<file path="config.mk">
export PLATFORM = ihp-sg13g2
export DESIGN_NAME = tawas_raccoon_bridge_flat
export DESIGN_NICKNAME = d
export VERILOG_FILES = /design/src/rtl/tawas_raccoon_bridge_if.sv /design/src/rtl/tawas_raccoon_bridge.sv /design/src/flat_wrapper.sv
export SDC_FILE = /design/constraint.sdc
export NUM_CORES = 1
export LEC_CHECK = 0
export ABC_CLOCK_PERIOD_IN_PS = 1110
export BUFFER_PORTS_ARGS = -buffer_cell sg13g2_buf_4
export CAP_MARGIN = 40
export CORE_MARGIN = 24
export CORE_UTILIZATION = 41
export CTS_CLUSTER_SIZE = 5
export DETAILED_ROUTE_END_ITERATION = 7
export HOLD_SLACK_MARGIN = 0.06
export PLACE_DENSITY = 0.72
export SYNTH_ARGS = -nofsm -noshare
export SYNTH_HDL_FRONTEND = slang
export SYNTH_SLANG_ARGS = --single-unit
export TNS_END_PERCENT = 100
</file>
<file path="constraint.sdc">
create_clock -name i_clk -period 1.11 [get_ports i_clk]
set_clock_uncertainty 0.1 [all_clocks]
set_input_delay 0.1665 -clock i_clk [delete_from_list [all_inputs] [get_ports i_clk]]
set_output_delay 0.1665 -clock i_clk [all_outputs]
set_load 0.01 [all_outputs]
</file>
<file path="src/rtl/tawas_raccoon_bridge_if.sv">
// Signal bundle between the load/store stage, the Raccoon peripheral bus and the
// register-file writeback port; the bridge takes the slave view.
interface tawas_raccoon_bridge_if;
  logic        raccoon_cs;
  logic [31:0] daddr;
  logic        dwr;
  logic [3:0]  dmask;
  logic [31:0] dout;
  logic [3:0]  writeback_reg;
  logic        raccoon_full;

  logic        rc_req;
  logic [31:0] rc_addr;
  logic        rc_wr;
  logic [3:0]  rc_mask;
  logic [31:0] rc_wdata;
  logic        rc_ack;
  logic        rc_rvld;
  logic [31:0] rc_rdata;

  logic        rc_load_vld;
  logic [3:0]  rc_load_sel;
  logic [31:0] rc_load;
  logic        rc_err;

  modport slave (
    input  raccoon_cs, daddr, dwr, dmask, dout, writeback_reg,
    input  rc_ack, rc_rvld, rc_rdata,
    output raccoon_full, rc_req, rc_addr, rc_wr, rc_mask, rc_wdata,
    output rc_load_vld, rc_load_sel, rc_load, rc_err
  );

  modport master (
    output raccoon_cs, daddr, dwr, dmask, dout, writeback_reg,
    output rc_ack, rc_rvld, rc_rdata,
    input  raccoon_full, rc_req, rc_addr, rc_wr, rc_mask, rc_wdata,
    input  rc_load_vld, rc_load_sel, rc_load, rc_err
  );
endinterface

</file>
<file path="src/rtl/tawas_raccoon_bridge.sv">
// Buffers Raccoon-space loads/stores in a FIFO and replays them on the Raccoon bus.
// Optional REQ/WAIT watchdog: define TAWAS_RACCOON_TIMEOUT_EN.
module tawas_raccoon_bridge #(
  parameter int FIFO_DEPTH = 4,
  parameter int TIMEOUT    = 255
) (
  input  logic                   i_clk,
  input  logic                   i_rst_n,
  tawas_raccoon_bridge_if.slave  io_bus
);
  localparam int PW = $clog2(FIFO_DEPTH);
  localparam int CW = PW + 1;

  typedef struct packed {
    logic [31:0] addr;
    logic        wr;
    logic [3:0]  mask;
    logic [31:0] data;
    logic [3:0]  rd;
  } entry_t;

  typedef enum logic [1:0] {S_IDLE, S_REQ, S_WAIT, S_WB} state_t;

  entry_t        r_mem [FIFO_DEPTH];
  logic [PW-1:0] r_wptr, r_rptr;
  logic [CW-1:0] r_count;
  state_t        r_state, w_state_next;

  logic          r_req, r_wr, r_load_vld, r_err;
  logic [31:0]   r_addr, r_wdata, r_load;
  logic [3:0]    r_mask, r_rd, r_load_sel;

  logic          w_full, w_push, w_ovf, w_pop, w_tmo, w_tmo_err, w_rvld_take;
  entry_t        w_head, w_entry;

  function automatic logic [31:0] f_extract(input logic [31:0] d, input logic [3:0] m);
    case (m)
      4'b1100: return {16'h0, d[31:16]};
      4'b0011: return {16'h0, d[15:0]};
      4'b1000: return {24'h0, d[31:24]};
      4'b0100: return {24'h0, d[23:16]};
      4'b0010: return {24'h0, d[15:8]};
      4'b0001: return {24'h0, d[7:0]};
      default: return d;
    endcase
  endfunction

  assign w_full  = (r_count == CW'(FIFO_DEPTH));
  assign w_push  = io_bus.raccoon_cs & ~w_full;
  assign w_ovf   = io_bus.raccoon_cs & w_full;
  assign w_pop   = (r_state == S_IDLE) && (r_count != '0);
  assign w_head  = r_mem[r_rptr];
  assign w_entry = '{addr: io_bus.daddr, wr: io_bus.dwr, mask: io_bus.dmask,
                     data: io_bus.dout, rd: io_bus.writeback_reg};
  assign w_rvld_take = (r_state == S_WAIT) && io_bus.rc_rvld;

  always_ff @(posedge i_clk) begin
    if (w_push) r_mem[r_wptr] <= w_entry;
  end

  always_ff @(posedge i_clk or negedge i_rst_n) begin
    if (!i_rst_n) begin
      r_wptr  <= '0;
      r_rptr  <= '0;
      r_count <= '0;
    end else begin
      if (w_push) r_wptr <= r_wptr + 1'b1;
      if (w_pop)  r_rptr <= r_rptr + 1'b1;
      case ({w_push, w_pop})
        2'b10:   r_count <= r_count + 1'b1;
        2'b01:   r_count <= r_count - 1'b1;
        default: r_count <= r_count;
      endcase
    end
  end

`ifdef TAWAS_RACCOON_TIMEOUT_EN
  localparam int TW = $clog2(TIMEOUT + 1);
  logic [TW-1:0] r_tmo_cnt;

  assign w_tmo = (r_tmo_cnt == TW'(TIMEOUT));

  // Restarts on every state change, so entry into REQ and into WAIT both clear it.
  always_ff @(posedge i_clk or negedge i_rst_n) begin
    if (!i_rst_n)                                    r_tmo_cnt <= '0;
    else if (w_state_next != r_state)                r_tmo_cnt <= '0;
    else if (r_state == S_REQ || r_state == S_WAIT)  r_tmo_cnt <= r_tmo_cnt + 1'b1;
  end
`else
  assign w_tmo = 1'b0;
`endif

  always_ff @(posedge i_clk or negedge i_rst_n) begin
    if (!i_rst_n) r_state <= S_IDLE;
    else          r_state <= w_state_next;
  end

  always_comb begin
    w_state_next = r_state;
    w_tmo_err    = 1'b0;
    case (r_state)
      S_IDLE: if (r_count != '0) w_state_next = S_REQ;
      S_REQ: begin
        if (io_bus.rc_ack) begin
          w_state_next = r_wr ? S_IDLE : S_WAIT;
        end else if (w_tmo) begin
          w_tmo_err    = 1'b1;
          w_state_next = r_wr ? S_IDLE : S_WB;
        end
      end
      S_WAIT: begin
        if (io_bus.rc_rvld) begin
          w_state_next = S_WB;
        end else if (w_tmo) begin
          w_tmo_err    = 1'b1;
          w_state_next = S_WB;
        end
      end
      default: w_state_next = S_IDLE;
    endcase
  end

  always_ff @(posedge i_clk or negedge i_rst_n) begin
    if (!i_rst_n) begin
      r_req      <= 1'b0;
      r_wr       <= 1'b0;
      r_addr     <= '0;
      r_mask     <= '0;
      r_wdata    <= '0;
      r_rd       <= '0;
      r_load     <= '0;
      r_load_sel <= '0;
      r_load_vld <= 1'b0;
      r_err      <= 1'b0;
    end else begin
      r_err      <= w_ovf | w_tmo_err;
      r_load_vld <= (w_state_next == S_WB);
      if (w_pop) begin
        r_req   <= 1'b1;
        r_addr  <= w_head.addr;
        r_wr    <= w_head.wr;
        r_mask  <= w_head.mask;
        r_wdata <= w_head.data;
        r_rd    <= w_head.rd;
      end else if (r_state == S_REQ && w_state_next != S_REQ) begin
        r_req <= 1'b0;
      end
      // Aborted loads still write back, with all-ones as the poison value.
      if (w_state_next == S_WB) begin
        r_load     <= w_rvld_take ? f_extract(io_bus.rc_rdata, r_mask) : 32'hFFFF_FFFF;
        r_load_sel <= r_rd;
      end
    end
  end

  assign io_bus.raccoon_full = (r_count >= CW'(FIFO_DEPTH - 1));
  assign io_bus.rc_req       = r_req;
  assign io_bus.rc_addr      = r_addr;
  assign io_bus.rc_wr        = r_wr;
  assign io_bus.rc_mask      = r_mask;
  assign io_bus.rc_wdata     = r_wdata;
  assign io_bus.rc_load_vld  = r_load_vld;
  assign io_bus.rc_load_sel  = r_load_sel;
  assign io_bus.rc_load      = r_load;
  assign io_bus.rc_err       = r_err;
endmodule
</file>
<file path="src/flat_wrapper.sv">
// flat-port wrapper written by rule: the top's interface ports become plain ports
module tawas_raccoon_bridge_flat 
#(
  parameter int FIFO_DEPTH = 4,
  parameter int TIMEOUT    = 255
)
  (i_clk, i_rst_n, io_bus_raccoon_cs, io_bus_daddr, io_bus_dwr, io_bus_dmask, io_bus_dout, io_bus_writeback_reg, io_bus_rc_ack, io_bus_rc_rvld, io_bus_rc_rdata, io_bus_raccoon_full, io_bus_rc_req, io_bus_rc_addr, io_bus_rc_wr, io_bus_rc_mask, io_bus_rc_wdata, io_bus_rc_load_vld, io_bus_rc_load_sel, io_bus_rc_load, io_bus_rc_err);
  tawas_raccoon_bridge_if io_bus_i ();
  input  logic i_clk;
  input  logic i_rst_n;
  input wire logic [$bits(io_bus_i.raccoon_cs)-1:0] io_bus_raccoon_cs;
  input wire logic [$bits(io_bus_i.daddr)-1:0] io_bus_daddr;
  input wire logic [$bits(io_bus_i.dwr)-1:0] io_bus_dwr;
  input wire logic [$bits(io_bus_i.dmask)-1:0] io_bus_dmask;
  input wire logic [$bits(io_bus_i.dout)-1:0] io_bus_dout;
  input wire logic [$bits(io_bus_i.writeback_reg)-1:0] io_bus_writeback_reg;
  input wire logic [$bits(io_bus_i.rc_ack)-1:0] io_bus_rc_ack;
  input wire logic [$bits(io_bus_i.rc_rvld)-1:0] io_bus_rc_rvld;
  input wire logic [$bits(io_bus_i.rc_rdata)-1:0] io_bus_rc_rdata;
  output wire logic [$bits(io_bus_i.raccoon_full)-1:0] io_bus_raccoon_full;
  output wire logic [$bits(io_bus_i.rc_req)-1:0] io_bus_rc_req;
  output wire logic [$bits(io_bus_i.rc_addr)-1:0] io_bus_rc_addr;
  output wire logic [$bits(io_bus_i.rc_wr)-1:0] io_bus_rc_wr;
  output wire logic [$bits(io_bus_i.rc_mask)-1:0] io_bus_rc_mask;
  output wire logic [$bits(io_bus_i.rc_wdata)-1:0] io_bus_rc_wdata;
  output wire logic [$bits(io_bus_i.rc_load_vld)-1:0] io_bus_rc_load_vld;
  output wire logic [$bits(io_bus_i.rc_load_sel)-1:0] io_bus_rc_load_sel;
  output wire logic [$bits(io_bus_i.rc_load)-1:0] io_bus_rc_load;
  output wire logic [$bits(io_bus_i.rc_err)-1:0] io_bus_rc_err;
  assign io_bus_i.raccoon_cs = io_bus_raccoon_cs;
  assign io_bus_i.daddr = io_bus_daddr;
  assign io_bus_i.dwr = io_bus_dwr;
  assign io_bus_i.dmask = io_bus_dmask;
  assign io_bus_i.dout = io_bus_dout;
  assign io_bus_i.writeback_reg = io_bus_writeback_reg;
  assign io_bus_i.rc_ack = io_bus_rc_ack;
  assign io_bus_i.rc_rvld = io_bus_rc_rvld;
  assign io_bus_i.rc_rdata = io_bus_rc_rdata;
  assign io_bus_raccoon_full = io_bus_i.raccoon_full;
  assign io_bus_rc_req = io_bus_i.rc_req;
  assign io_bus_rc_addr = io_bus_i.rc_addr;
  assign io_bus_rc_wr = io_bus_i.rc_wr;
  assign io_bus_rc_mask = io_bus_i.rc_mask;
  assign io_bus_rc_wdata = io_bus_i.rc_wdata;
  assign io_bus_rc_load_vld = io_bus_i.rc_load_vld;
  assign io_bus_rc_load_sel = io_bus_i.rc_load_sel;
  assign io_bus_rc_load = io_bus_i.rc_load;
  assign io_bus_rc_err = io_bus_i.rc_err;
  tawas_raccoon_bridge #(.FIFO_DEPTH(FIFO_DEPTH), .TIMEOUT(TIMEOUT)) u_core (.i_clk(i_clk), .i_rst_n(i_rst_n), .io_bus(io_bus_i));
endmodule
</file>
<file path="ihp-sg13g2_excerpts/config.mk">
# Some lines of ihp-sg13g2/config.mk
# A value set with ?= is a default, which the design's own settings replace.
export DONT_USE_CELLS += \
sg13g2_lgcp_1 \
sg13g2_sighold \
sg13g2_slgcp_1 \
sg13g2_dfrbp_2
export CORE_MARGIN ?= 17.5
export PLACE_DENSITY ?= 0.65
export MIN_ROUTING_LAYER    ?= Metal2
export MAX_ROUTING_LAYER    ?= Metal5
</file>
<file path="ihp-sg13g2_excerpts/tech.lef">
# Some lines of ihp-sg13g2/lef/sg13g2_tech.lef
LAYER Metal2
  TYPE ROUTING ;
  DIRECTION VERTICAL ;
  PITCH 0.48 ;
  WIDTH 0.20 ;
END Metal2
LAYER Metal3
  TYPE ROUTING ;
  DIRECTION HORIZONTAL ;
  PITCH 0.42 ;
  WIDTH 0.20 ;
END Metal3
LAYER Metal4
  TYPE ROUTING ;
  DIRECTION VERTICAL ;
  PITCH 0.48 ;
  WIDTH 0.20 ;
END Metal4
LAYER Metal5
  TYPE ROUTING ;
  DIRECTION HORIZONTAL ;
  PITCH 0.42 ;
  WIDTH 0.20 ;
END Metal5
# Some lines of ihp-sg13g2/lef/sg13g2_stdcell.lef
SITE CoreSite
  CLASS CORE ;
  SIZE 0.48 BY 3.78 ;
END CoreSite
</file>
<file path="ihp-sg13g2_excerpts/setRC.tcl">
# Some lines of ihp-sg13g2/setRC.tcl
# kohm/um and pF/um, for estimates until the routed wires are extracted.
set_layer_rc -layer Metal2 -resistance 2.53519E-03 -capacitance 1.69121E-04
set_layer_rc -layer Metal3 -resistance 1.54329E-03 -capacitance 1.82832E-04
set_layer_rc -layer Metal4 -resistance 6.31424E-04 -capacitance 1.66454E-04
set_layer_rc -layer Metal5 -resistance 6.84051E-04 -capacitance 8.57431E-05
set_wire_rc -signal -resistance 2.07259E-03 -capacitance 1.73072E-04
set_wire_rc -clock -resistance 2.48603E-03 -capacitance 1.44812E-04
</file>
<file path="ihp-sg13g2_excerpts/cells.lib">
/* Excerpt of the cell library that the flow read, with its values unchanged. It holds, for a
   selection of cell families, the type with the most total area after synthesis (run 1). Some cells
   of the worst setup path after synthesis (run 1) are included. Delay tables are given for some
   arcs of that path, cut to the rows and columns near its slews and loads. Of an arc's conditions,
   only those that set its delay on the path are kept. Other cells, attributes and tables are
   omitted. */
/* ihp-sg13g2/lib/sg13g2_stdcell_typ_1p20V_25C.lib */
library (sg13g2_stdcell_typ_1p20V_25C) {
  delay_model : table_lookup;
  capacitive_load_unit (1,pf);
  leakage_power_unit : "1pW";
  time_unit : "1ns";
  voltage_unit : "1V";
  nom_temperature : 25;
  nom_voltage : 1.2;
  operating_conditions (sg13g2_stdcell_typ_1p20V_25C) {
    process : 1;
    temperature : 25;
    voltage : 1.2;
  }
  lu_table_template (TIMING_DELAY_7x7ds1) {
    variable_1 : input_net_transition;
    variable_2 : total_output_net_capacitance;
  }
  cell (sg13g2_buf_16) {
    area : 45.36;
    cell_leakage_power : 1385.39;
    pin (X) {
      direction : "output";
      function : "A";
    }
    pin (A) {
      direction : "input";
      capacitance : 0.0170499;
    }
  }
  cell (sg13g2_buf_8) {
    area : 23.5872;
    pin (X) {
      direction : "output";
      function : "A";
      timing () {
        related_pin : "A";
        timing_sense : positive_unate;
        timing_type : combinational;
        cell_rise (TIMING_DELAY_7x7ds1) {
          index_1 ("0.174, 0.3294");
          index_2 ("0.001, 0.1872");
          values ( \
            "0.118276, 0.194256", \
            "0.153844, 0.234287" \
          );
        }
      }
    }
    pin (A) {
      direction : "input";
      capacitance : 0.00856578;
    }
  }
  cell (sg13g2_dfrbpq_1) {
    area : 48.9888;
    cell_leakage_power : 510.516;
    pin (Q) {
      direction : "output";
      function : "IQ";
      timing () {
        related_pin : "CLK";
        timing_sense : non_unate;
        timing_type : rising_edge;
        cell_fall (TIMING_DELAY_7x7ds1) {
          index_1 ("0.0186, 0.0966");
          index_2 ("0.0234, 0.039, 0.0648");
          values ( \
            "0.209118, 0.243731, 0.300859", \
            "0.246853, 0.281603, 0.338701" \
          );
        }
      }
    }
    pin (CLK) {
      direction : "input";
      capacitance : 0.00276968;
    }
    pin (D) {
      direction : "input";
      capacitance : 0.00141962;
    }
    pin (RESET_B) {
      direction : "input";
      capacitance : 0.00508666;
    }
    ff (IQ,IQN) {
      clear : "RESET_B'";
      clocked_on : "CLK";
      next_state : "D";
    }
  }
  cell (sg13g2_mux2_1) {
    area : 18.144;
    cell_leakage_power : 246.339;
    pin (X) {
      direction : "output";
      function : "(!S*A0)+(S*A1)";
    }
    pin (A0) {
      direction : "input";
      capacitance : 0.00278055;
    }
    pin (A1) {
      direction : "input";
      capacitance : 0.00288461;
    }
    pin (S) {
      direction : "input";
      capacitance : 0.00505031;
    }
  }
  cell (sg13g2_nand3_1) {
    area : 9.072;
    pin (Y) {
      direction : "output";
      function : "!(A*B*C)";
      timing () {
        related_pin : "C";
        timing_sense : negative_unate;
        timing_type : combinational;
        cell_fall (TIMING_DELAY_7x7ds1) {
          index_1 ("0.0186, 0.0966, 0.174");
          index_2 ("0.001, 0.0234, 0.039");
          values ( \
            "0.0571511, 0.192513, 0.285443", \
            "0.0828929, 0.223763, 0.317191", \
            "0.099889, 0.250183, 0.344842" \
          );
        }
      }
    }
    pin (A) {
      direction : "input";
      capacitance : 0.00287977;
    }
    pin (B) {
      direction : "input";
      capacitance : 0.00300949;
    }
    pin (C) {
      direction : "input";
      capacitance : 0.00297917;
    }
  }
  cell (sg13g2_o21ai_1) {
    area : 9.072;
    cell_leakage_power : 126.64;
    pin (Y) {
      direction : "output";
      function : "!((A1+A2)*B1)";
      timing () {
        related_pin : "B1";
        timing_sense : negative_unate;
        timing_type : combinational;
        when : "(!A1 * A2)";
        cell_rise (TIMING_DELAY_7x7ds1) {
          index_1 ("0.0186, 0.0966");
          index_2 ("0.001, 0.0234, 0.039");
          values ( \
            "0.0262113, 0.103863, 0.156151", \
            "0.049992, 0.147256, 0.200681" \
          );
        }
      }
    }
    pin (A1) {
      direction : "input";
      capacitance : 0.00337155;
    }
    pin (A2) {
      direction : "input";
      capacitance : 0.0033406;
    }
    pin (B1) {
      direction : "input";
      capacitance : 0.00320963;
    }
  }
  cell (sg13g2_or2_2) {
    area : 10.8864;
    pin (X) {
      direction : "output";
      function : "(A+B)";
      timing () {
        related_pin : "B";
        timing_sense : positive_unate;
        timing_type : combinational;
        cell_fall (TIMING_DELAY_7x7ds1) {
          index_1 ("0.0186, 0.0966");
          index_2 ("0.001, 0.0468, 0.078");
          values ( \
            "0.114227, 0.192783, 0.230313", \
            "0.148559, 0.22736, 0.2652" \
          );
        }
      }
    }
    pin (A) {
      direction : "input";
      capacitance : 0.00245609;
    }
    pin (B) {
      direction : "input";
      capacitance : 0.00228363;
    }
  }
  cell (sg13g2_xor2_1) {
    area : 14.5152;
    pin (X) {
      direction : "output";
      function : "(A^B)";
      timing () {
        related_pin : "A";
        timing_sense : non_unate;
        timing_type : combinational;
        cell_rise (TIMING_DELAY_7x7ds1) {
          index_1 ("0.0186, 0.0966");
          index_2 ("0.0234, 0.039");
          values ( \
            "0.190667, 0.281033", \
            "0.223767, 0.314427" \
          );
        }
      }
    }
    pin (A) {
      direction : "input";
      capacitance : 0.00574527;
    }
    pin (B) {
      direction : "input";
      capacitance : 0.00513561;
    }
  }
}
</file>
# [Yosys cells after proc, flatten, opt, wreduce, memory -nomap -nowiden]
# Memory sizes are Yosys's and may differ from the RTL's. A register that Yosys moved wholly into a read port is not among the register bits.
# Index checks and enable logic that the tools add are counted.
[op_classes] n_addsub=4 magnitude_cmp=1 n_eq_ne=13 muxes=12 bitwise_logic=3 reduce_logical=8
[op_table] operator="32-bit case mux with 6 select lines" count=1
[op_table] operator="32-bit two-way mux" count=1
[op_table] operator="4-bit by 2-bit equality test with 1-bit output, second input constant" count=2
[op_table] operator="4-bit equality test, second input constant" count=2
[op_table] operator="2-bit two-way mux" count=4
[op_table] operator="2-bit equality test, second input constant" count=3
[op_table] operator="2-bit case mux with 3 select lines" count=1
[op_table] operator="3-bit case mux with 2 select lines" count=1
[op_table] operator="2-bit by 1-bit adder with 2-bit output, second input constant" count=2
[op_table] operator="2-bit by 1-bit equality test with 1-bit output, second input constant" count=2
[op_table] operator="4-bit by 1-bit equality test with 1-bit output, second input constant" count=1
[op_table] operator="4-bit by 3-bit equality test with 1-bit output, second input constant" count=1
[op_table] operator="1-bit two-way mux" count=4
[op_table] operator="2-bit nonzero test" count=2
[op_table] operator="3-bit by 1-bit adder with 3-bit output, second input constant" count=1
[op_table] operator="3-bit equality test, second input constant" count=1
[op_table] operator="3-bit by 2-bit >= comparator with 1-bit output, second input constant" count=1
[op_table] operator="1-bit logical AND" count=3
[op_table] operator="3-bit nonzero test" count=1
[op_table] operator="3-bit by 1-bit subtractor with 3-bit output, second input constant" count=1
[op_table] operator="1-bit bitwise AND" count=2
[op_table] operator="2-bit zero test" count=1
[op_table] operator="2-bit by 1-bit != test with 1-bit output, second input constant" count=1
[op_table] operator="1-bit zero test" count=1
[op_table] operator="1-bit inverter" count=1
[word_totals] regBits=48 mem_bits_rw=292 inputBits=110 out_inout_bits=109 wordCells=51 n_memories=1
[memory_table] memory="u_core.r_mem" words=4 word_bits=73 rd=1 rd_clocked_by_memory_dff=1 wr=1 line="tawas_raccoon_bridge.sv:24" rtl="entry_t r_mem [FIFO_DEPTH];"

# [Depth between registers and ports, before layout]
# Gate-level depths: netlist (run 1).
[logic_depth] word_depth=7 mapped_depth=7 mapped_depth_nobuf=5

# [Worst setup path after synthesis (run 1)]
# No wires, ideal clock.
[synth_timing] path_kind="register -> register" startpoint="register u_core.r_mask[1], in the netlist u_core.io_bus.rc_mask[1] (read register of u_core.r_mem)" endpoint="register u_core.r_load[21], in the netlist u_core.io_bus.rc_load[21]" setup_ns=0.130 arrival_ns=1.004 t_required_ns=0.880 path_slack_ns=-0.124 stages_incl_launch_ff=8 path_buffers=3 period_less_slack_ns=1.234 path_cell_list="dfrbpq_1 buf_16 or2_2 buf_8 xor2_1 buf_8 nand3_1 o21ai_1"
[synth_between] elab_chain_len=3 word_cells_on_any_way=8 cone_classes="eq/ne: 6; mux: 2"
[synth_lines] element="start, declared" line="tawas_raccoon_bridge.sv:31" rtl="logic [3:0] r_mask, r_rd, r_load_sel;"
[synth_lines] element="4-bit by 1-bit equality test with 1-bit output (tied with other cells)" line="tawas_raccoon_bridge.sv:37" rtl="case (m)"
[synth_lines] element="32-bit case mux with 6 select lines (*)" line="tawas_raccoon_bridge.sv:37"
[synth_lines] element="32-bit two-way mux (*)" line="tawas_raccoon_bridge.sv:150" rtl="r_load <= w_rvld_take ? f_extract(io_bus.rc_rdata, r_mask) : 32'hFFFF_FFFF;"
[synth_lines] element="end signal, assigned" line="tawas_raccoon_bridge.sv:150"
[synth_lines] element="end, declared" line="tawas_raccoon_bridge.sv:30" rtl="logic [31:0] r_addr, r_wdata, r_load;"
# Every way passes the cells marked *; elsewhere a longest branch is shown, timed or not.
# A chain may end at the register's enable or synchronous reset.

# [Worst setup path after layout (run 1)]
[layout_timing] startpoint="register u_core.r_count[1]" endpoint="memory u_core.r_mem[2][26] in the netlist's numbering"
[layout_between] elab_chain_len=5
[layout_lines] element="start, declared" line="tawas_raccoon_bridge.sv:26" rtl="logic [CW-1:0] r_count;"
[layout_lines] element="start signal, assigned" line="tawas_raccoon_bridge.sv:70" rtl="2'b10: r_count <= r_count + 1'b1;"
[layout_lines] element="start signal, assigned" line="tawas_raccoon_bridge.sv:71" rtl="2'b01: r_count <= r_count - 1'b1;"
[layout_lines] element="start signal, assigned" line="tawas_raccoon_bridge.sv:72" rtl="default: r_count <= r_count;"
[layout_lines] element="3-bit equality test" line="tawas_raccoon_bridge.sv:48" rtl="assign w_full = (r_count == CW'(FIFO_DEPTH));"
[layout_lines] element="1-bit inverter" line="tawas_raccoon_bridge.sv:49" rtl="assign w_push = io_bus.raccoon_cs & ~w_full;"
[layout_lines] element="1-bit bitwise AND" line="tawas_raccoon_bridge.sv:49"
[layout_lines] element="1-bit two-way mux" line="tawas_raccoon_bridge.sv:58" rtl="if (w_push) r_mem[r_wptr] <= w_entry;"
[layout_lines] element="1-bit two-way mux (implied by the code)" line="tawas_raccoon_bridge.sv:58"
[layout_lines] element="end, declared" line="tawas_raccoon_bridge.sv:24"
# No other way between the ends.

# [The excerpt's cells in the synthesized netlist (run 1)]
[synth_cell_usage] cell_type="dfrbpq_1" count=413 area_um2=20232.4
[synth_cell_usage] cell_type="mux2_1" count=370 area_um2=6713.3
[synth_cell_usage] cell_type="buf_16" count=32 area_um2=1451.5
[synth_cell_usage] cell_type="o21ai_1" count=36 area_um2=326.6
[synth_cell_usage] cell_type="nand3_1" count=17 area_um2=154.2
[synth_cell_usage] cell_type="buf_8" count=5 area_um2=117.9
[synth_cell_usage] cell_type="xor2_1" count=2 area_um2=29.0
[synth_cell_usage] cell_type="or2_2" count=2 area_um2=21.8
[synth_cell_usage] cell_type="other types (25)" count=245 area_um2=4384.7
[synth_cell_usage] cell_type="all cells" count=1122 area_um2=33431.5

# [Worst setup path after synthesis (run 1), arc by arc]
# No wires, ideal clock.
[synth_path_start] path_kind="register -> register" launch_clock_arrival_ns=0.0000
[synth_arcs] cell_type="dfrbpq_1" arc="CLK->Q" edge_in_out="rise->fall" input_slew_ns=0.0000 fanout=2 load_pF=0.0268 cell_delay_ns=0.2076
[synth_arcs] cell_type="buf_16" arc="A->X" edge_in_out="fall->fall" input_slew_ns=0.0887 fanout=10 load_pF=0.0268 cell_delay_ns=0.1011
[synth_arcs] cell_type="or2_2" arc="B->X" edge_in_out="fall->fall" input_slew_ns=0.0234 fanout=1 load_pF=0.0084 cell_delay_ns=0.1291
[synth_arcs] cell_type="buf_8" arc="A->X" edge_in_out="fall->fall" input_slew_ns=0.0414 fanout=8 load_pF=0.0304 cell_delay_ns=0.0843
[synth_arcs] cell_type="xor2_1" arc="A->X" edge_in_out="fall->rise" input_slew_ns=0.0276 fanout=7 load_pF=0.0273 cell_delay_ns=0.2172
[synth_arcs] cell_type="buf_8" arc="A->X" edge_in_out="rise->rise" input_slew_ns=0.2506 fanout=10 load_pF=0.0310 cell_delay_ns=0.1484
[synth_arcs] cell_type="nand3_1" arc="C->Y" edge_in_out="rise->fall" input_slew_ns=0.0393 fanout=1 load_pF=0.0031 cell_delay_ns=0.0769
[synth_arcs] cell_type="o21ai_1" arc="B1->Y" edge_in_out="fall->rise" input_slew_ns=0.0567 fanout=1 load_pF=0.0014 cell_delay_ns=0.0394
[synth_path_end] arrival_ns=1.0040 t_required_ns=0.8799 path_slack_ns=-0.1240

==> metrics.log, run 1 <==
INFO  metric p_sw_share = 20.9%
INFO  metric timing_worst_slew_pin_value = 0.249 ns
INFO  metric hpwl = 49.3 mm
INFO  metric remaining_drc_errors = 0
INFO  metric critical_path.startpoint_type = flop
INFO  metric status = finished with violations
INFO  metric antenna_found_initial = 0
INFO  metric post_synth_most_frequent_cells = dfrbpq_1, mux2_1, mux4_1
INFO  metric synthToLayoutAreaGrowth = 46.3%
INFO  metric yosysTopAreaCellShare = roughly three fifths
INFO  metric synth_area = 33400 µm²
INFO  metric vias_per_cell = around 5.7
INFO  metric worstSkewPairLatency = 0.32 ns
INFO  metric die_height = 334 µm
INFO  metric final_routed_wirelength = 68.2 mm
INFO  metric intPower = 61100 µW
INFO  metric routabilityCongestion = 0.545
INFO  metric netlist.top_cell.by_area = dfrbpq_1
INFO  metric drt_first_iter_violations = roughly 450
INFO  metric synth_most_common_cell = dfrbpq_1
INFO  metric placed_cell_area = 39400 µm²
INFO  metric timing.critical_path.mode_cell = buf_16
INFO  metric finalCritPeriodShare = 112%
INFO  metric pin_count_of_the_biggest_net_entering_global_routing = 17
INFO  metric n_antenna_cell = 0
INFO  metric critical_path_buf_inv_count = 3
INFO  metric dieWidth = 334 µm
INFO  metric placementRows = 74
INFO  metric grt_first_pass_wirelength = 101 mm
INFO  metric place.port_buffers = roughly 220
INFO  metric pre_cts_ws = -0.237 ns
INFO  metric slowest_cell_delay_on_critical_path = 0.18 ns
INFO  metric final_core_util = 61.3%
INFO  metric cp_max_fo = 7
INFO  metric cells_along_the_critical_path = nand2b_2, o21ai_1, nor3_2, buf_2, buf_16, buf_16, mux2_1
INFO  metric start_util = a little over two fifths
INFO  metric wire_per_inst = between 30 and 40 µm
INFO  metric tritoncts.num_buffers = 100
INFO  metric share_comb_of_total_power = 30.4%
INFO  metric grt_usage = 7.91%
INFO  metric yosysSeqAreaShare = approximately three fifths
INFO  metric crit_path_top_delay_cell = dfrbpq_2
INFO  metric arrival = 1.34 ns
INFO  metric final_layout_size_suffix_gt1_share = 26.7%
INFO  metric ios = 219
INFO  metric fanout_violations = 1
INFO  metric finalInstanceArea = just under 50000 µm²
INFO  metric cts.htree.levels = 4
INFO  metric clock-root-buffer = buf_16
INFO  metric yosys_register_bits = 413
INFO  metric cts_max_path_buffers = 3
INFO  metric first_global_vias = 12.9k
INFO  metric power.density_cell_area = between 1500 and 2000 nW/µm²
INFO  metric post_synth_num_cell_types = 33
INFO  metric synth_warnings = 1
INFO  metric n_fill_cell = 3430
INFO  metric drtPass1Iterations = 4
INFO  metric area_of_the_placeable_core = 79800 µm²
INFO  metric route.antenna.remaining_nets = 0
INFO  metric timing_hold_violations_final = 0
INFO  metric fmax = 804 MHz
INFO  metric peakVddDrop = approximately 34 mV
INFO  metric worst_path_dominant_cell_family = buffers and inverters
INFO  metric maxSlewHeadroom = 90.1%
INFO  metric synthTopCellsByArea = dfrbpq_1, mux2_1, mux4_1
INFO  metric cts_tree = built
INFO  metric num_vias = 11.5k
INFO  metric maxCapViolCount = 0
INFO  metric rsz0062_at_grt = true
INFO  metric die_area = 111000 µm²
INFO  metric worst_path_class_setup = flop to flop
INFO  metric fin_nets = ~2.1k
INFO  metric cts.clk_slew.worst_paths = ~0.02 ns
INFO  metric sequentialPowerShare = 43.2%
INFO  metric required = approximately 1.2 ns
INFO  metric violations_in_the_final_reports = fanout limit, setup timing
INFO  metric switchingPower = about 16000 µW
INFO  metric synthCells = 1122
INFO  metric synth_ff_type = dfrbpq_1
INFO  metric syn_area_per_cell = 29.8 µm²
INFO  metric min_path_type = primary input to async pin
INFO  metric p_leak = 2.52 µW
INFO  metric worst_setup_path_end_kind = flop
INFO  metric grt_overflow = 0
INFO  metric setup_viol = 321
INFO  metric pwr-share-clk = 26.4%
INFO  metric cts.sink_count = 413
INFO  metric tap-cell-count = 0
INFO  metric layout_setup_ws = -0.134 ns
INFO  metric report.final.slew_viol_count = 0
INFO  metric finalWorstPathRequiredPeriod = 1.24 ns
==> state kept, by name (all words and copies together), names as in the netlist, 3 cells and up <==
register                   cells
u_core.io_bus.rc_load         32
u_core.io_bus.rc_wdata        32
u_core.r_count                 3
u_core.r_rd                    4
u_core.io_bus.rc_mask          4
u_core.io_bus.rc_addr         32
u_core.io_bus.rc_load_sel      4
u_core.r_mem                 292
==> cell usage in the layout (no fill, tap or decap), types with 3 or more instances in the layout <==
cell | netlist | final
a21oi_1 | 11 | 10
a221oi_1 | 3 | 3
a22oi_1 | 18 | 18
buf_1 | 18 | 49
buf_16 | 32 | 170
buf_2 | 12 | 34
buf_4 | 11 | 226
buf_8 | 5 | 77
dfrbpq_1 | 413 | 404
dfrbpq_2 | 0 | 9
dlygate4sd3_1 | 0 | 109
inv_1 | 28 | 27
mux2_1 | 370 | 369
mux4_1 | 73 | 73
nand2_1 | 18 | 17
nand2b_1 | 7 | 6
nand3_1 | 17 | 17
nand3b_1 | 9 | 9
nor2_1 | 6 | 4
nor2_2 | 1 | 3
nor2b_1 | 5 | 3
nor3_1 | 5 | 4
nor3_2 | 4 | 5
o21ai_1 | 36 | 36
tiehi | 1 | 292
xnor2_1 | 5 | 5
==> cells by family (layout without fill, tap and decap cells) <==
kind of cell              after synthesis  in the layout  synth area share, %
other                                   1            292               0.0217
and+or+nand+nor                        82             82                 2.34
xor gates and xnor gates                7              7                0.304
DFF                                   413            413                 60.5
buffers and inverters                 106            694                 6.34
muxes                                 443            443                 28.4
AOI/OAI and AO/OA                      70             70                 2.07
==> area by class of cell <==
| class | count | area (µm²) | share of cell area, % |
|---|---|---|---|
| clock inverter | 1 | 7.26 | 0.0148 |
| sequential | 413 | 20200 | 41.4 |
| timing repair buffer | 547 | 10100 | 20.6 |
| tie | 292 | 2120 | 4.33 |
| inverter | 28 | 158 | 0.323 |
| clock buffer | 118 | 5160 | 10.6 |
| multi-input combinational | 602 | 11100 | 22.7 |
==> repair_timing <==
action,CTS,global route
hold endpoints to repair,330,0
setup buffers,27,9
resized for setup,159,42
hold buffers,109,0
endpoints found under the setup margin,390,411
gates cloned,0,0
pin swaps,7,22
==> per-stage QoR <==
stage,cells,hold WS (ns),TNS (ns),total power [µW]
after global routing,2001,0.0707,-47.57,80100
after floorplan,1413,0.164,-19.11,46800
after global placement,1740,0.182,-40.28,53000
after CTS,1995,0.0798,-28.64,77000
after detailed placement,1741,0.185,-48.72,53500
final,2001,0.110,-22.08,77300
==> routing by layer <==
metal | GRT usage (%) | up-vias | wire length, µm
Metal5 | 0 | - | 0
Metal1 | - | 6000 | -
Metal2 | 19.8 | 5383 | 37800
Metal4 | 0.0836 | 0 | 896
Metal3 | 12.5 | 120 | 29500
==> power groups by stage <==
stage | clock network [µW] | logic (µW) | registers [µW]
detailed placement | 0 | 20000 | 33500
floorplan | 0 | 14100 | 32700
finish | 20400 | 23500 | 33400
global placement | 0 | 19800 | 33300
global route | 21100 | 24900 | 34000
CTS | 20500 | 23100 | 33400
==> final timing paths <==
kind / end / slack [ns] / cells past startpoint / from
max reg2reg: u_core.r_mem[2][26] / -0.13 / 7 / u_core.r_count[1]
max in group asynchronous: u_core.io_bus.rc_load[18] / 0.07 / 4 / i_rst_n
min reg2reg: u_core.io_bus.rc_load[10] / 0.19 / 2 / u_core.io_bus.rc_load[10]
min: u_core.io_bus.rc_wdata[6] / 0.11 / 2 / i_rst_n
min in group i_clk: u_core.r_wptr[0] / 0.14 / 5 / io_bus_raccoon_cs
max: u_core.r_mem[2][26] / -0.13 / 7 / u_core.r_count[1]
No activity file was read; power rests on OpenSTA's default activity.
==> inputs of run 2 (changes only) <==
- PLACE_DENSITY: 0.72 -> 0.64
- SKIP_CTS_REPAIR_TIMING: default -> 1
==> run 2 against run 1 <==
  * The run still ends with fanout limit, setup timing unresolved
  * Core utilization increased by 0.11 points
  * Via count decreased by 1.6%
  * Hold slack gained 0.0095 ns
  * Sequential share of layout area shrank 0.084 points
  * Highest routed layer unchanged
==> metrics.log, run 2 (synthesis gave the netlist of run 1 again) <==
INFO  metric cts.htree.levels = 4 (unchanged)
INFO  metric regMostFlops = u_core.r_mem (unchanged)
INFO  metric status = finished with violations (unchanged)
INFO  metric pre_cts_ws = -0.174 ns (was -0.237 ns)
INFO  metric timing_worst_slew_pin_value = 0.241 ns (was 0.249 ns)
INFO  metric clock-root-buffer = buf_16 (unchanged)
INFO  metric die_area = 111000 µm² (unchanged)
INFO  metric ff2ff_path_depth = 8 (was 7)
INFO  metric wl_metal2 = 35.6 mm (was 37.8 mm)
INFO  metric final_layout_size_suffix_gt1_share = 26.3% (was 26.7%)
INFO  metric power.density_cell_area = 1570 nW/µm² (was 1580 nW/µm²)
INFO  metric drt_first_iter_violations = 374 (was 452)
INFO  metric global_route.usage.metal3 = 12.4% (was 12.5%)
INFO  metric r2r-start = u_core.r_count[1] (unchanged)
INFO  metric p_leak = 2.50 µW (was 2.52 µW)
INFO  metric vias_per_cell = 5.62 (was 5.75)
INFO  metric placed_cell_area = 39800 µm² (was 39400 µm²)
INFO  metric tap-cell-count = 0 (unchanged)
INFO  metric area_of_the_placeable_core = 79800 µm² (unchanged)
INFO  metric arrival = 1.43 ns (was 1.34 ns)
INFO  metric route.metal4.wl = 723 µm (was 896 µm)
INFO  metric report.final.slew_viol_count = 0 (unchanged)
INFO  metric grt_overflow = 0 (unchanged)
INFO  metric finalInstanceArea = 49000 µm² (was 48900 µm²)
INFO  metric pin_count_of_the_biggest_net_entering_global_routing = 17 (unchanged)
INFO  metric largest_register_ff_count = 292 (unchanged)
INFO  metric violations_in_the_final_reports = fanout limit, setup timing (unchanged)
INFO  metric required = 1.21 ns (was 1.20 ns)
INFO  metric hp-start = io_bus_raccoon_cs
INFO  metric critical_path.reg2reg.endpoint = u_core.r_mem[3][14] (was u_core.r_mem[2][26])
INFO  metric wire_per_inst = 32.7 µm (was 34.1 µm)
INFO  metric num_vias = 11.3k (was 11.5k)
INFO  metric setup_viol = 328 (was 321)
INFO  metric grt-busiest-layer = Metal2 (unchanged)
INFO  metric metal3WireLength = 29.5 mm (about the same)
INFO  metric routabilityCongestion = 0.551 (was 0.545)
INFO  metric cp_max_fo = 5 (was 7)
INFO  metric globalRoutemetal4Util = 0.0152% (was 0.0836%)
INFO  metric cts.sink_count = 413 (unchanged)
INFO  metric place.port_buffers = 218 (unchanged)
INFO  metric critical_path.startpoint_type = flop (unchanged)
INFO  metric synthToLayoutAreaGrowth = 46.5% (was 46.3%)
INFO  metric worstSkewPairLatency = 0.33 ns (was 0.32 ns)
INFO  metric grt_first_pass_wirelength = 93.8 mm (was 101 mm)
INFO  metric finalCritPeriodShare = 119% (was 112%)
INFO  metric start_util = 41.9% (unchanged)
INFO  metric antenna_found_initial = 0 (unchanged)
INFO  metric timing_hold_violations_final = 0 (unchanged)
INFO  metric die_height = 334 µm (unchanged)
INFO  metric fmax = 756 MHz (was 804 MHz)
INFO  metric timing.hold.worst_path_depth = 5
INFO  metric remaining_drc_errors = 0 (unchanged)
INFO  metric cts.clk_slew.worst_paths = 0.02 ns (about the same)
INFO  metric fin_nets = 2109 (was 2094)
INFO  metric tritoncts.num_buffers = 100 (unchanged)
INFO  metric hpwl = 48.6 mm (was 49.3 mm)
INFO  metric drtPass1Iterations = 4 (unchanged)
INFO  metric ios = 219 (unchanged)
INFO  metric dieWidth = 334 µm (unchanged)
INFO  metric fanout_violations = 1 (unchanged)
INFO  metric worst_setup_path_end_kind = flop (unchanged)
INFO  metric most_common_library_cell_in_the_layout_ignoring_fill_and_taps = dfrbpq_1 (unchanged)
INFO  metric worst_path_class_setup = flop to flop (unchanged)
INFO  metric grt_usage = 7.38% (was 7.91%)
INFO  metric layout.cells.most_common_list = dfrbpq_1, mux2_1, tiehi (unchanged)
INFO  metric n_fill_cell = 3512 (was 3430)
INFO  metric final_routed_wirelength = 65.9 mm (was 68.2 mm)
INFO  metric layout_setup_ws = -0.213 ns (was -0.134 ns)
INFO  metric first_global_vias = 12.2k (was 12.9k)
INFO  metric cts_max_path_buffers = 3 (unchanged)
INFO  metric maxCapViolCount = 0 (unchanged)
INFO  metric min_path_type = primary input to flop (was primary input to async pin)
INFO  metric placementRows = 74 (unchanged)
INFO  metric groute.layer.metal2.usage = 17.5% (was 19.8%)
INFO  metric finalWorstPathRequiredPeriod = 1.32 ns (was 1.24 ns)
INFO  metric maxSlewHeadroom = 90.4% (was 90.1%)
INFO  metric route.antenna.remaining_nets = 0 (unchanged)
INFO  metric n_antenna_cell = 0 (unchanged)
INFO  metric rsz0062_at_grt = true (unchanged)
INFO  metric min_to = u_core.r_wptr[0]
INFO  metric peakVddDrop = 33.3 mV (was 34.2 mV)
INFO  metric cts_tree = built (unchanged)
INFO  metric reg2reg_slack = -0.21 ns (was -0.13 ns)
-- run 2: stage by stage --
stage / hold slack (ns) / setup TNS [ns] / utilization (%) / cells / total power (µW)
2_1_floorplan: 0.164 / -19.11 / - / 1413 / 46800
5_1_grt: 0.0734 / -65.29 / 61.4 / 2015 / 79800
3_5_place_dp: 0.178 / -42.37 / 49.9 / 1741 / 53900
6_report: 0.119 / -40.52 / 61.4 / 2015 / 76900
4_1_cts: -0.145 / -49.58 / 56.3 / 1859 / 74500
3_3_place_gp: 0.176 / -35.16 / 49.9 / 1741 / 53500
-- run 2: layout make-up --
cell class	instances	area, µm²	share of cell area [%]
clock buffers	117	5150	10.5
clock inverters	1	7.26	0.0148
repair buffers	562	10200	20.8
tie cells	292	2120	4.33
multi-input cells	602	11100	22.7
flip-flops and latches	413	20200	41.3
inverters	28	156	0.319
-- run 2: how the worst max path moves through the flow --
stage	from	to	slack [ns]	cells past startpoint
6_report	u_core.r_count[1]	u_core.r_mem[3][14]	-0.21	8
5_1_grt	u_core.r_count[1]	u_core.r_mem[3][46]	-0.29	8
4_1_cts	u_core.r_count[1]	u_core.r_mem[3][46]	-0.21	7
3_5_place_dp	u_core.r_count[1]	u_core.r_mem[3][41]	-0.17	7
3_3_place_gp	u_core.r_count[1]	u_core.r_mem[3][48]	-0.16	7
2_1_floorplan	u_core.io_bus.rc_mask[1]	u_core.io_bus.rc_load[21]	-0.08	7
-- run 2: layer usage --
layer | up-vias | part of all wire (%)
Metal5 | - | 0
Metal4 | 0 | 1.1
Metal3 | 110 | 45
Metal2 | 5178 | 54
Metal1 | 6031 | -
-- run 2: report_power, final --
| part | total, µW | switching (µW) | internal [µW] |
|---|---|---|---|
| Clock | 20400 | 5630 | 14800 |
| Sequential | 33300 | 2670 | 30600 |
| Combinational | 23200 | 7500 | 15700 |
-- run 2: critical path, stage by stage (launching register included) --
cell	delay, ns
dfrbpq_2	0.18
nand2b_2	0.12
o21ai_1	0.15
buf_1	0.11
or2_2	0.13
buf_8	0.09
buf_16	0.08
buf_4	0.09
mux2_1	0.15
